[config.mk]
export PLATFORM = asap7
export DESIGN_NAME = eth_tx_gap_ctrl
export DESIGN_NICKNAME = d
export VERILOG_FILES = /design/src/rtl/eth_tx_gap_ctrl.sv
export SDC_FILE = /design/constraint.sdc
export NUM_CORES = 1
export LEC_CHECK = 0
export BUFFER_PORTS_ARGS = -buffer_cell BUFx4_ASAP7_75t_R
export CAP_MARGIN = 0
export CORE_MARGIN = 1.5
export CORE_UTILIZATION = 45
export CORNER = BC
export DETAILED_ROUTE_END_ITERATION = 8
export PLACE_DENSITY_LB_ADDON = 0.25
export SETUP_SLACK_MARGIN = 5.0
export SYNTH_ARGS = -nofsm -noshare
export SYNTH_HDL_FRONTEND = slang
export SYNTH_SLANG_ARGS = --single-unit
[constraint.sdc]
# times in ps, capacitances in fF
create_clock -name gmii_clk -period 252 [get_ports gmii_clk]
set_input_delay 37.8 -clock gmii_clk [delete_from_list [all_inputs] [get_ports gmii_clk]]
set_output_delay 37.8 -clock gmii_clk [all_outputs]
set_load 5 [all_outputs]
[src/rtl/eth_tx_gap_ctrl.sv]
// GMII transmit gate: registers the merged arbiter stream, enforces the inter-frame gap,
// truncates jabber frames and blocks while the link is down. Define ETH_TX_STAT_EN for counters.
module eth_tx_gap_ctrl #(
  parameter int IFG_CYCLES = 12,
  parameter int MAX_LEN    = 1530,
  parameter int LEN_W      = 11
) (
  input  logic        gmii_clk,
  input  logic        rst_n,
  input  logic [7:0]  in_gmii_txd,
  input  logic        in_gmii_tx_en,
  input  logic        in_gmii_tx_er,
  input  logic        link_up,
  output logic        ready,
  output logic [7:0]  gmii_txd,
  output logic        gmii_tx_en,
  output logic        gmii_tx_er,
  output logic [1:0]  tx_state_dbg,
  output logic [15:0] frame_cnt,
  output logic [15:0] err_cnt
);

  typedef enum logic [1:0] {
    IDLE = 2'd0,
    PASS = 2'd1,
    DROP = 2'd2,
    GAP  = 2'd3
  } state_t;

  localparam int GAP_W = $clog2(IFG_CYCLES);
  localparam logic [GAP_W-1:0] GAP_LOAD = GAP_W'(IFG_CYCLES - 1);
  localparam logic [LEN_W-1:0] LEN_MAX  = LEN_W'(MAX_LEN);

  state_t             state;
  logic [LEN_W-1:0]   byte_cnt;
  logic [GAP_W-1:0]   gap_cnt;

  assign tx_state_dbg = state;

  // Handshake: ready is a frame-start permission only. The arbiter samples it when it
  // raises in_gmii_tx_en; after that every byte is consumed on every cycle regardless of ready.
  always_ff @(posedge gmii_clk or negedge rst_n) begin
    if (!rst_n) begin
      state      <= IDLE;
      byte_cnt   <= '0;
      gap_cnt    <= '0;
      ready      <= 1'b0;
      gmii_txd   <= 8'd0;
      gmii_tx_en <= 1'b0;
      gmii_tx_er <= 1'b0;
    end else begin
      gmii_txd   <= 8'd0;
      gmii_tx_en <= 1'b0;
      gmii_tx_er <= 1'b0;
      ready      <= 1'b0;
      case (state)
        IDLE: begin
          if (in_gmii_tx_en) begin
            if (link_up) begin
              state      <= PASS;
              byte_cnt   <= LEN_W'(1);
              gmii_txd   <= in_gmii_txd;
              gmii_tx_en <= 1'b1;
              gmii_tx_er <= in_gmii_tx_er;
            end else begin
              state <= DROP;
            end
          end else begin
            ready <= link_up;
          end
        end
        PASS: begin
          if (!in_gmii_tx_en) begin
            state   <= GAP;
            gap_cnt <= GAP_LOAD;
          end else if (byte_cnt == LEN_MAX || !link_up) begin
            // Replace the offending byte with an error marker so the PHY aborts the frame.
            state      <= DROP;
            gmii_tx_en <= 1'b1;
            gmii_tx_er <= 1'b1;
          end else begin
            byte_cnt   <= byte_cnt + 1'b1;
            gmii_txd   <= in_gmii_txd;
            gmii_tx_en <= 1'b1;
            gmii_tx_er <= in_gmii_tx_er;
          end
        end
        DROP: begin
          if (!in_gmii_tx_en) begin
            state   <= GAP;
            gap_cnt <= GAP_LOAD;
          end
        end
        GAP: begin
          if (in_gmii_tx_en) begin
            state <= DROP;
          end else if (gap_cnt == '0) begin
            state <= IDLE;
            ready <= link_up;
          end else begin
            gap_cnt <= gap_cnt - 1'b1;
          end
        end
        default: state <= IDLE;
      endcase
    end
  end

`ifdef ETH_TX_STAT_EN
  logic bad;
  logic good_end;
  logic bad_end;

  always_comb begin
    good_end = (state == PASS) && !in_gmii_tx_en && !bad;
    bad_end  = ((state == PASS) && !in_gmii_tx_en && bad) ||
               ((state == DROP) && !in_gmii_tx_en);
  end

  // Frame status follows the same conditions that steer the FSM into DROP or flag tx_er.
  always_ff @(posedge gmii_clk or negedge rst_n) begin
    if (!rst_n) begin
      bad       <= 1'b0;
      frame_cnt <= 16'd0;
      err_cnt   <= 16'd0;
    end else begin
      case (state)
        IDLE: if (in_gmii_tx_en) bad <= in_gmii_tx_er || !link_up;
        PASS: if (in_gmii_tx_en) bad <= bad || in_gmii_tx_er || !link_up || (byte_cnt == LEN_MAX);
        GAP:  if (in_gmii_tx_en) bad <= 1'b1;
        default: bad <= bad;
      endcase
      if (good_end && frame_cnt != 16'hFFFF) frame_cnt <= frame_cnt + 16'd1;
      if (bad_end && err_cnt != 16'hFFFF)    err_cnt   <= err_cnt + 16'd1;
    end
  end
`else
  assign frame_cnt = 16'd0;
  assign err_cnt   = 16'd0;
`endif

endmodule

# After elaboration in Yosys (flattened, before gate mapping)
# Cells that the tools add are included.
# Widths: inputs -> output; s select.
[word_totals]
ff_bits = 28
inputBits = 13
output_inout_bits = 45
wordCells = 68
[op_classes]
addsub = 2
n_eq_ne = 14
muxes = 35
reduce_logical = 10
[ops]
columns = ["op", "n"]
rows = [
  ["$mux 11", 4],
  ["$mux 8", 4],
  ["$pmux 11 s2", 1],
  ["$ne 2x2->1 const B", 8],
  ["$pmux 8 s2", 1],
  ["$mux 2", 7],
  ["$mux 4", 3],
  ["$add 11x1->11 const B", 1],
  ["$eq 11x11->1 const B", 1],
  ["$mux 1", 10],
  ["$pmux 2 s4", 1],
  ["$pmux 4 s2", 1],
  ["$reduce_and 4->1", 2],
  ["$ne 3x3->1 const B", 2],
  ["$pmux 1 s2", 3],
  ["$reduce_and 5->1", 1],
  ["$eq 2x2->1 const B", 2],
  ["$logic_not 4->1", 1],
  ["$reduce_bool 2->1", 2],
  ["$sub 4x1->4 const B", 1],
  ["$eq 2x1->1 const B", 1],
  ["$logic_not 2->1", 1],
  ["$reduce_or 2->1", 1],
  ["$logic_not 1->1", 1],
  ["$logic_or 1x1->1", 1],
]

# Depth between registers and ports, before layout
# Gate-level depths: netlist of run 1.
[logic_depth]
depth_word = 5
depth_mapped = 5

# Least setup slack after synthesis of run 1
# No wires, ideal clock.
[synth_path]
kind = "reg2reg"
from = "reg byte_cnt[4]"
to = "reg byte_cnt[10]"
arrival_ps = 160.4
slack_ps = 77.0
stages_incl_launch_ff = 5
period_less_slack_ps = 175.0
path_cell_list = "DFFASRHQNx1 -> OR5x1 -> OR5x1 -> XNOR2x1 -> AND2x4"
[synth_between]
elab_chain_len = 4
word_cells_on_any_way = 8
classes_between = "add/sub (1); eq/ne (2); mux (3); reduce/logical (2)"
[synth_rtl]
columns = ["item", "line", "text"]
rows = [
  ["from (decl)", "35", "logic [LEN_W-1:0] byte_cnt;"],
  ["from (signal assigned)", "82", "byte_cnt <= byte_cnt + 1'b1;"],
  ["$add 11x1->11 or $eq 11x11->1 (tied branches)", "82, 76", ""],
  ["$mux 11 or $logic_or 1x1->1 (tied branches)", "76", "end else if (byte_cnt == LEN_MAX || !link_up) begin"],
  ["$mux 11 or $ne 2x2->1 (tied branches)", "--", ""],
  ["$pmux 11 s2 or $reduce_and 5->1 (tied branches)", "--", ""],
]
# Several ways; a longest one is shown, not always the timed one. The select of a mux whose other input is x is not followed.
# A chain may end at the register's enable or synchronous reset.

# Worst setup path after layout of run 1
[layout_path]
from = "reg state[0], in the netlist tx_state_dbg[0]"
to = "out tx_state_dbg[0]"
[layout_lines]
columns = ["item", "line", "text"]
rows = [
  ["from (decl)", "34", "state_t state;"],
  ["from (signal assigned)", "44", "state <= IDLE;"],
  ["from (signal assigned)", "60", "state <= PASS;"],
  ["from (signal assigned)", "66", "state <= DROP;"],
  ["to (decl)", "18", "output logic [1:0] tx_state_dbg,"],
]
# No word-level cell between the ends.

==> flow_metrics.py, run 1 <==
metrics = {
    "outcome": {
        "status": "completed",
    },
    "clock_tree": {
        "cts_tree": "done",
        "cts_buffers": 3,
        "cts_setup_buffers": 0,
        "cts_buffer_depth": 2,
        "clkLatencyLatePin_ps": 37,
        "holdBufCountCts": 0,
        "cts_sinks": 28,
        "clock_tree.root_cell": "BUFx2",
        "cts-htree-levels": 1,
        "path_clk_slew_ps": 32,
        "cts_resized": 0,
    },
    "drt": {
        "via_per_inst": 5.54,
        "dr_wl_m4_um": 35,
        "first_iter_violations": 34,
        "vias": 1519,
        "drc": 0,
        "ant_nets": 0,
        "firstDrtPassIters": 2,
        "drt_wl_total_um": 405,
        "wire_per_inst_um": 1.48,
        "wl_m2_um": 160,
        "wl_m3_um": 184,
    },
    "placed_design": {
        "dpl.hpwl_um": 324,
        "place_congestion": 0.493,
        "io_buffers": 25,
        "place_ws_ps": 63.7,
    },
    "sta": {
        "drv_slew": 0,
        "rsz0062_at_grt": "false",
        "setup_ws_ps": 50.0,
        "finalSetupViolCount": 0,
        "tns_ps": 0,
        "min_period_ps": 202,
        "worst_pin_slew_ps": 65.0,
        "max_clock_freq_mhz": 4950,
        "hold_viol_final": 0,
        "fin_crit_sh_pct": 80.2,
        "hold_ws_ps": 1.85,
        "max_slew_margin_pct": 79.7,
        "fin_worst_skew_ps": 3.34,
    },
    "logic_synthesis": {
        "syn-cell-area_um2": 23.2,
        "synth_top_cell_by_area": "DFFASRHQNx1",
        "synth_top_area_share_pct": 45.8,
        "synth_ff_type": "DFFASRHQNx1",
        "synth_most_common_cell": "BUFx2",
        "ys_seq_area_share_pct": 45.8,
        "yosys_warnings": 1,
        "avgSynthCellArea_um2": 0.133,
        "synth_cell_type_count": 28,
        "synth_area_leaders": "DFFASRHQNx1 (46%), BUFx2 (12%), INVx1 (4.7%)",
        "ys_ff_latch": 28,
        "syn_inst": 174,
        "async_reset_ff_share_pct": 100,
        "synth_commonest_cells": "BUFx2 (37), DFFASRHQNx1 (28), INVx1 (25)",
    },
    "finish": {
        "area_growth_pct": 17.4,
        "fillers": 297,
        "layout-drive-gt1-share_pct": 23.9,
        "layout.nets": 237,
        "antenna_cells": 0,
    },
    "power": {
        "vdd_drop_max_uv": 3320,
        "total_power_uw": 365,
        "powerDensity_nw_per_um2": 13400,
        "p_leak_nw": 13.2,
    },
    "floorplan": {
        "dieArea_um2": 104,
        "start_util_pct": 46.3,
        "coreArea_um2": 50.0,
        "die-width_um": 10.2,
        "rows": 26,
        "die_h_um": 10.2,
        "io_pins": 58,
    },
    "global_route": {
        "grt_max_degree": 29,
        "grt_pass1_vias": 1419,
        "grt_pass1_wl_um": 649,
        "grt_usage_pct": 4.88,
        "grt-ovfl-total": 0,
    },
    "critical_path": {
        "crit_fanout": 9,
        "cp_data_arrival_time_ps": 164,
        "worstPathRequired_ps": 214,
        "worst-setup-path-type": "reg -> out",
        "end_kind": "output port",
        "r2r-start": "tx_state_dbg[1]$_DFFE_PN0P_",
        "cp-startpoint": "tx_state_dbg[0]$_DFFE_PN0P_",
        "worstSetupStartpointType": "register",
    },
    "flow_run": {
        "drv_cap": 0,
    },
    "hold_path": {
        "hold_path.class": "in -> async",
    },
}
[placed cells by master, fill, tap and decap left out, drive strengths merged, types with 2 or more instances in the layout]
cell,n
TIELO,32
DFFASRHQN,28
TIEHI,28
BUF,28
INV,25
AND3,20
NAND2,8
OR5,7
OR3,7
OA21,6
AO21,5
AOI21,4
OR4,4
AND2,4
OA211,3
AND4,2
NOR2,2
OAI21,2
XOR2,2
[per-layer routing]
layer  global-route usage, %  vias up  share of wire [%]
M2                      11.2      800                 40
M5                      1.74        0                6.2
M3                      9.31      101                 45
M4                      1.64       36                8.6
M1                         -      582                  -
M6                         0        0                  0
M7                         0        -                  0
[report_power, final]
group | internal, mW | switching, mW
combinational | 0.0476 | 0.0688
sequential | 0.156 | 0.0300
clock | 0.0164 | 0.0467
[kinds of logic (layout without fill, tap and decap cells)]
group | after synthesis | count (layout) | synth area share (%)
AO/OA/AOI/OAI | 23 | 23 | 11.3
XOR/XNOR | 3 | 3 | 2.14
buffers and inverters | 63 | 53 | 16.7
flip-flops | 28 | 28 | 45.8
other | 2 | 60 | 0.377
AND/OR/NAND/NOR | 55 | 55 | 23.7
[worst max-delay path, cell delays in order, from the launching register on]
cell	delay, ps
DFFASRHQNx1	67
INVx1	29
BUFx4	29
[area by class of cell]
type | count | area, um2 | area share, %
multi-input cells | 81 | 8.60 | 31.6
inverters | 25 | 1.09 | 4.02
tie cells | 60 | 2.62 | 9.64
well taps | 52 | 1.52 | 5.57
repair buffers | 25 | 2.55 | 9.37
flip-flops and latches | 28 | 10.6 | 39.0
clock buffers | 3 | 0.219 | 0.803
[path summary, 6_finish.rpt]
check | cells past startpoint | to | slack, ps
setup reg to reg | 3 | byte_cnt[4]$_DFFE_PN0P_ | 58
min in group gmii_clk | 2 | gmii_txd[2]$_DFF_PN0_ | 13
setup / recovery | 2 | tx_state_dbg[0] | 50
hold / removal | 1 | gap_cnt[3]$_DFFE_PN0P_ | 2
hold reg to reg | 1 | gap_cnt[3]$_DFFE_PN0P_ | 46
max in group asynchronous | 1 | byte_cnt[9]$_DFFE_PN0P_ | 231
[registers in the layout, summed over array words and instances (netlist names)]
signal        flops
gmii_tx_en        1
ready             1
tx_state_dbg      2
gap_cnt           4
byte_cnt         11
gmii_txd          8
gmii_tx_er        1
[metrics by stage]
stage	std cells	area, um2	util (%)
after CTS	274	27.2	54.4
after global routing	274	27.2	54.4
final	274	27.2	54.4
after detailed placement	271	27.0	54.0
after global placement	271	27.0	54.0
after floorplan	232	25.7	-
No activity file was read; power rests on OpenSTA's default activity.
==> run 2, diff against run 1 <==
clock period = 170 ps   (was 252 ps; I/O delays follow)
==> flow_metrics.py, run 2 (same netlist as run 1, synthesis figures left out) <==
metrics = {
    "outcome": {
        "status": "complete, but fails checks",
        "violations": "setup timing",
    },
    "finish": {
        "area_growth_pct": 29.0,
        "multi_input_area_um2": 8.63,
        "layout-drive-gt1-share_pct": 34.8,
        "top_regs": "byte_cnt (11), gmii_txd (8), gap_cnt (4)",
        "final-seq-area_um2": 10.6,
        "regMostFlops": "byte_cnt",
        "final_common_cell": "TIELOx1",
        "antenna_cells": 0,
        "fillers": 288,
        "layout_common_cells": "TIELOx1 (32), DFFASRHQNx1 (28), TIEHIx1 (28)",
        "layout.nets": 267,
        "final_core_util_pct": 59.8,
        "final_area_um2": 29.9,
        "largest_reg_flops": 11,
    },
    "floorplan": {
        "start_util_pct": 46.3,
        "dieArea_um2": 104,
        "die-width_um": 10.2,
        "io_pins": 58,
        "die_h_um": 10.2,
        "coreArea_um2": 50.0,
        "rows": 26,
    },
    "sta": {
        "max_slew_margin_pct": 80.6,
        "hold_ws_ps": 5.38,
        "min_period_ps": 173,
        "drv_slew": 0,
        "max_clock_freq_mhz": 5770,
        "finalSetupViolCount": 7,
        "fin_worst_skew_ps": 4.31,
        "rsz0062_at_grt": "true",
        "worst_pin_slew_ps": 62.1,
        "setup_ws_ps": -3.28,
        "fin_crit_sh_pct": 102,
        "hold_viol_final": 0,
    },
    "critical_path": {
        "worstPathRequired_ps": 198,
        "worstSetupStartpointType": "register",
        "end_kind": "register",
        "cp_data_arrival_time_ps": 201,
        "rr_worst_depth": 5,
        "worst-setup-path-type": "reg -> reg",
        "crit_fanout": 5,
    },
    "hold_path": {
        "hold_path.class": "in -> reg",
        "whs_path_depth": 2,
    },
    "drt": {
        "wire_per_inst_um": 1.43,
        "ant_nets": 0,
        "wl_m3_um": 211,
        "first_iter_violations": 48,
        "drc": 0,
        "dr_wl_m4_um": 36,
        "wl_m2_um": 165,
        "vias": 1686,
        "firstDrtPassIters": 3,
        "drt_wl_total_um": 437,
        "via_per_inst": 5.53,
    },
    "clock_tree": {
        "cts_tree": "done",
        "cts-htree-levels": 1,
        "cts_sinks": 28,
        "cts_buffer_depth": 2,
        "path_clk_slew_ps": 36,
        "clkLatencyLatePin_ps": 39,
        "clock_tree.root_cell": "BUFx2",
        "cts_buffers": 3,
    },
    "placed_design": {
        "place_congestion": 0.509,
        "dpl.hpwl_um": 332,
        "placed_area_um2": 27.8,
        "io_buffers": 25,
        "place_ws_ps": -2.74,
    },
    "global_route": {
        "busiest_layer": "M2",
        "grt_usage_pct": 5.22,
        "grt_pass1_wl_um": 693,
        "grt_pass1_vias": 1559,
        "m2_usage_pct": 11.8,
        "gr-usage-m3_pct": 10.4,
        "grt_max_degree": 29,
        "m4_usage_pct": 1.36,
        "grt-ovfl-total": 0,
    },
    "power": {
        "p_leak_nw": 16.2,
        "total_power_uw": 600,
        "vdd_drop_max_uv": 5120,
        "powerDensity_nw_per_um2": 20100,
    },
    "flow_run": {
        "drv_cap": 0,
    },
}
-- run 2: critical path, stage by stage, from the launching register on --
cell         delay (ps)
DFFASRHQNx1          56
OR3x1                29
BUFx3                16
OR3x2                30
OAI21x1              12
AND3x1               18
-- run 2: routing by layer --
layer,part of all wire [%],vias up
M7,0,-
M6,0,0
M5,5.5,0
M4,8.2,35
M3,48,130
M2,38,879
M1,-,642
-- run 2: timing repair --
item                       in CTS  in global routing
setup endpoints to repair      19                 16
hold endpoints to repair       36                  3
resized for setup               4                  2
pin swaps                       7                  8
setup buffers                   7                  4
hold buffers                    9                  1
-- run 2: power breakdown --
group,internal (mW),switching (mW),total (mW)
clock network,0.0279,0.0756,0.103
logic,0.108,0.116,0.224
registers,0.231,0.0422,0.273
total,0.367,0.234,0.600
-- run 2: worst paths after layout --
path                       slack (ps)                       to                     from
min in group asynchronous          10  byte_cnt[1]$_DFFE_PN0P_                    rst_n
max in group asynchronous         139  byte_cnt[9]$_DFFE_PN0P_                    rst_n
setup reg to reg                   -3  byte_cnt[9]$_DFFE_PN0P_  byte_cnt[2]$_DFFE_PN0P_
hold / removal                      5          ready$_DFF_PN0_                  link_up
setup / recovery                   -3  byte_cnt[9]$_DFFE_PN0P_  byte_cnt[2]$_DFFE_PN0P_
hold reg to reg                    46   gap_cnt[3]$_DFFE_PN0P_   gap_cnt[3]$_DFFE_PN0P_
-- run 2: area by class of cell --
class,instances,area share (%)
flip-flops and latches,28,35.5
multi-input cells,81,28.9
repair buffers,55,17.1
tie cells,60,8.78
well taps,52,5.07
inverters,25,3.75
clock buffers,3,0.731
clock inverters,1,0.244
-- run 2: metrics by stage --
step | instances | TNS (ps)
2_1_floorplan | 232 | 0
3_3_place_gp | 280 | 0
3_5_place_dp | 280 | -7.25
4_1_cts | 300 | -1.32
5_1_grt | 305 | -35.9
6_report | 305 | -10.5
==> run 3, diff against run 2 <==
REMOVE_ABC_BUFFERS = 1   (was not set)
==> flow_metrics.py, run 3 (same netlist as run 1, synthesis figures left out) <==
metrics = {
    "placed_design": {
        "placedCellCount": 285,
        "dpl.hpwl_um": 341,
        "place_ws_ps": 0.274,
        "place_congestion": 0.508,
        "io_buffers": 25,
    },
    "power": {
        "p_switching_uw": 229,
        "p_leak_nw": 15.8,
        "power_frac_comb_pct": 38.9,
        "p_sw_share_pct": 38.2,
        "sequentialPowerShare_pct": 45.2,
        "pwr-share-clk_pct": 15.9,
        "powerDensity_nw_per_um2": 20200,
        "cell_internal_pwr_uw": 371,
        "total_power_uw": 600,
        "vdd_drop_max_uv": 4070,
    },
    "sta": {
        "tns_ps": -0.398,
        "max_slew_margin_pct": 81.4,
        "max_clock_freq_mhz": 5870,
        "finalSetupViolCount": 2,
        "drv_slew": 0,
        "fin_worst_skew_ps": 4.49,
        "setup_ws_ps": -0.311,
        "min_period_ps": 170,
        "fin_crit_sh_pct": 100,
        "worst_pin_slew_ps": 59.5,
        "hold_viol_final": 0,
        "rsz0062_at_grt": "true",
    },
    "floorplan": {
        "dieArea_um2": 104,
        "io_pins": 58,
        "die-width_um": 10.2,
        "coreArea_um2": 50.0,
        "die_h_um": 10.2,
        "start_util_pct": 46.3,
        "rows": 26,
    },
    "drt": {
        "vias": 1629,
        "highest_layer": "M5",
        "drt_wl_total_um": 439,
        "via_per_inst": 5.38,
        "wl_m2_um": 176,
        "dr_wl_m4_um": 46,
        "wire_per_inst_um": 1.45,
        "drc": 0,
        "wl_m3_um": 192,
        "ant_nets": 0,
        "first_iter_violations": 14,
        "firstDrtPassIters": 2,
    },
    "critical_path": {
        "slowest_delay_ps": 53,
        "crit_fanout": 4,
        "cp_data_arrival_time_ps": 197,
        "slowest_stage": "DFFASRHQNx1",
        "worstSetupStartpointType": "register",
        "crit_chain": "BUFx3 > OR5x1 > OR3x1 > XOR2x2 > AND2x2",
        "worstPathRequired_ps": 196,
        "worst-setup-path-type": "reg -> reg",
        "end_kind": "register",
    },
    "global_route": {
        "grt_pass1_wl_um": 715,
        "grt_pass1_vias": 1592,
        "grt_usage_pct": 5.32,
        "grt_max_degree": 29,
        "grt-ovfl-total": 0,
    },
    "finish": {
        "top_regs": "byte_cnt (11), gmii_txd (8), gap_cnt (4)",
        "antenna_cells": 0,
        "layout_common_cells": "TIELOx1 (32), DFFASRHQNx1 (28), TIEHIx1 (28)",
        "area_growth_pct": 28.1,
        "fillers": 283,
        "regMostFlops": "byte_cnt",
        "multi_input_area_um2": 8.63,
        "final_common_cell": "TIELOx1",
        "instances_no_fill": 303,
        "final-seq-area_um2": 10.6,
        "layout-drive-gt1-share_pct": 33.9,
        "layout.nets": 266,
        "largest_reg_flops": 11,
        "final_core_util_pct": 59.3,
    },
    "outcome": {
        "violations": "setup timing",
        "status": "complete, but fails checks",
    },
    "clock_tree": {
        "cts_buffer_depth": 2,
        "cts_buffers": 3,
        "cts_tree": "done",
        "cts_sinks": 28,
        "clkLatencyLatePin_ps": 38,
        "clock_tree.root_cell": "BUFx2",
        "cts-htree-levels": 1,
        "path_clk_slew_ps": 32,
    },
    "hold_path": {
        "hold_path.class": "in -> async",
    },
    "flow_run": {
        "drv_cap": 0,
    },
}
==> run 3: changes by cell type in the layout (fill, tap and decap cells not counted), sizes merged <==
cell  delta
INV      -1
BUF      -1
==> run 3: critical path, delay by kind of cell (launching register included) <==
kind | cells | cell delay (ps)
AND/OR/NAND/NOR | 3 | 63
flip-flops | 1 | 53
XOR/XNOR | 1 | 25
buffers and inverters | 1 | 18
==> run 3: timing repair <==
item	in CTS	in global routing
endpoints found under the hold margin	36	0
setup endpoints to repair	22	19
resized for setup	3	1
setup buffers	4	2
pin swaps	12	4
hold buffers	9	0
==> run 3: power groups by stage <==
stage                     combinational, mW  sequential, mW  clock, mW
final                                 0.233           0.271     0.0955
after global routing                  0.245           0.274      0.105
after CTS                             0.231           0.271     0.0974
after detailed placement              0.211           0.277          0
after global placement                0.210           0.277          0
after floorplan                       0.142           0.276          0
==> run 3: final cells by class <==
type,instances,share of cell area [%]
timing repair buffer,54,16.7
sequential,28,35.8
tap,52,5.11
tie,60,8.84
inverter,25,3.73
multi-input combinational,81,29.1
clock buffer,3,0.737
==> run 3: metal layers <==
metal,vias up,global-route usage [%]
M7,-,0
M6,0,0
M5,0,1.62
M4,28,2.24
M3,95,10.0
M2,866,12.2
M1,640,-
==> run 3: final timing paths <==
check / from / end / depth (start not counted) / slack (ps)
max: byte_cnt[1]$_DFFE_PN0P_ / byte_cnt[6]$_DFFE_PN0P_ / 5 / -0.3
min: rst_n / tx_state_dbg[0]$_DFFE_PN0P_ / 2 / 2
max reg2reg: byte_cnt[1]$_DFFE_PN0P_ / byte_cnt[6]$_DFFE_PN0P_ / 5 / -0.3
min reg2reg: gap_cnt[3]$_DFFE_PN0P_ / gap_cnt[3]$_DFFE_PN0P_ / 1 / 45
max in group asynchronous: rst_n / byte_cnt[1]$_DFFE_PN0P_ / 2 / 150
min in group gmii_clk: link_up / ready$_DFF_PN0_ / 2 / 7
==> run 3: metrics by stage <==
| stage | instance area [um2] | hold WS, ps |
|---|---|---|
| after global placement | 28.2 | 35.5 |
| final | 29.7 | 1.75 |
| after global routing | 29.7 | 1.66 |
| after detailed placement | 28.2 | 35.7 |
| after floorplan | 22.9 | 8.60 |
| after CTS | 29.5 | 4.04 |
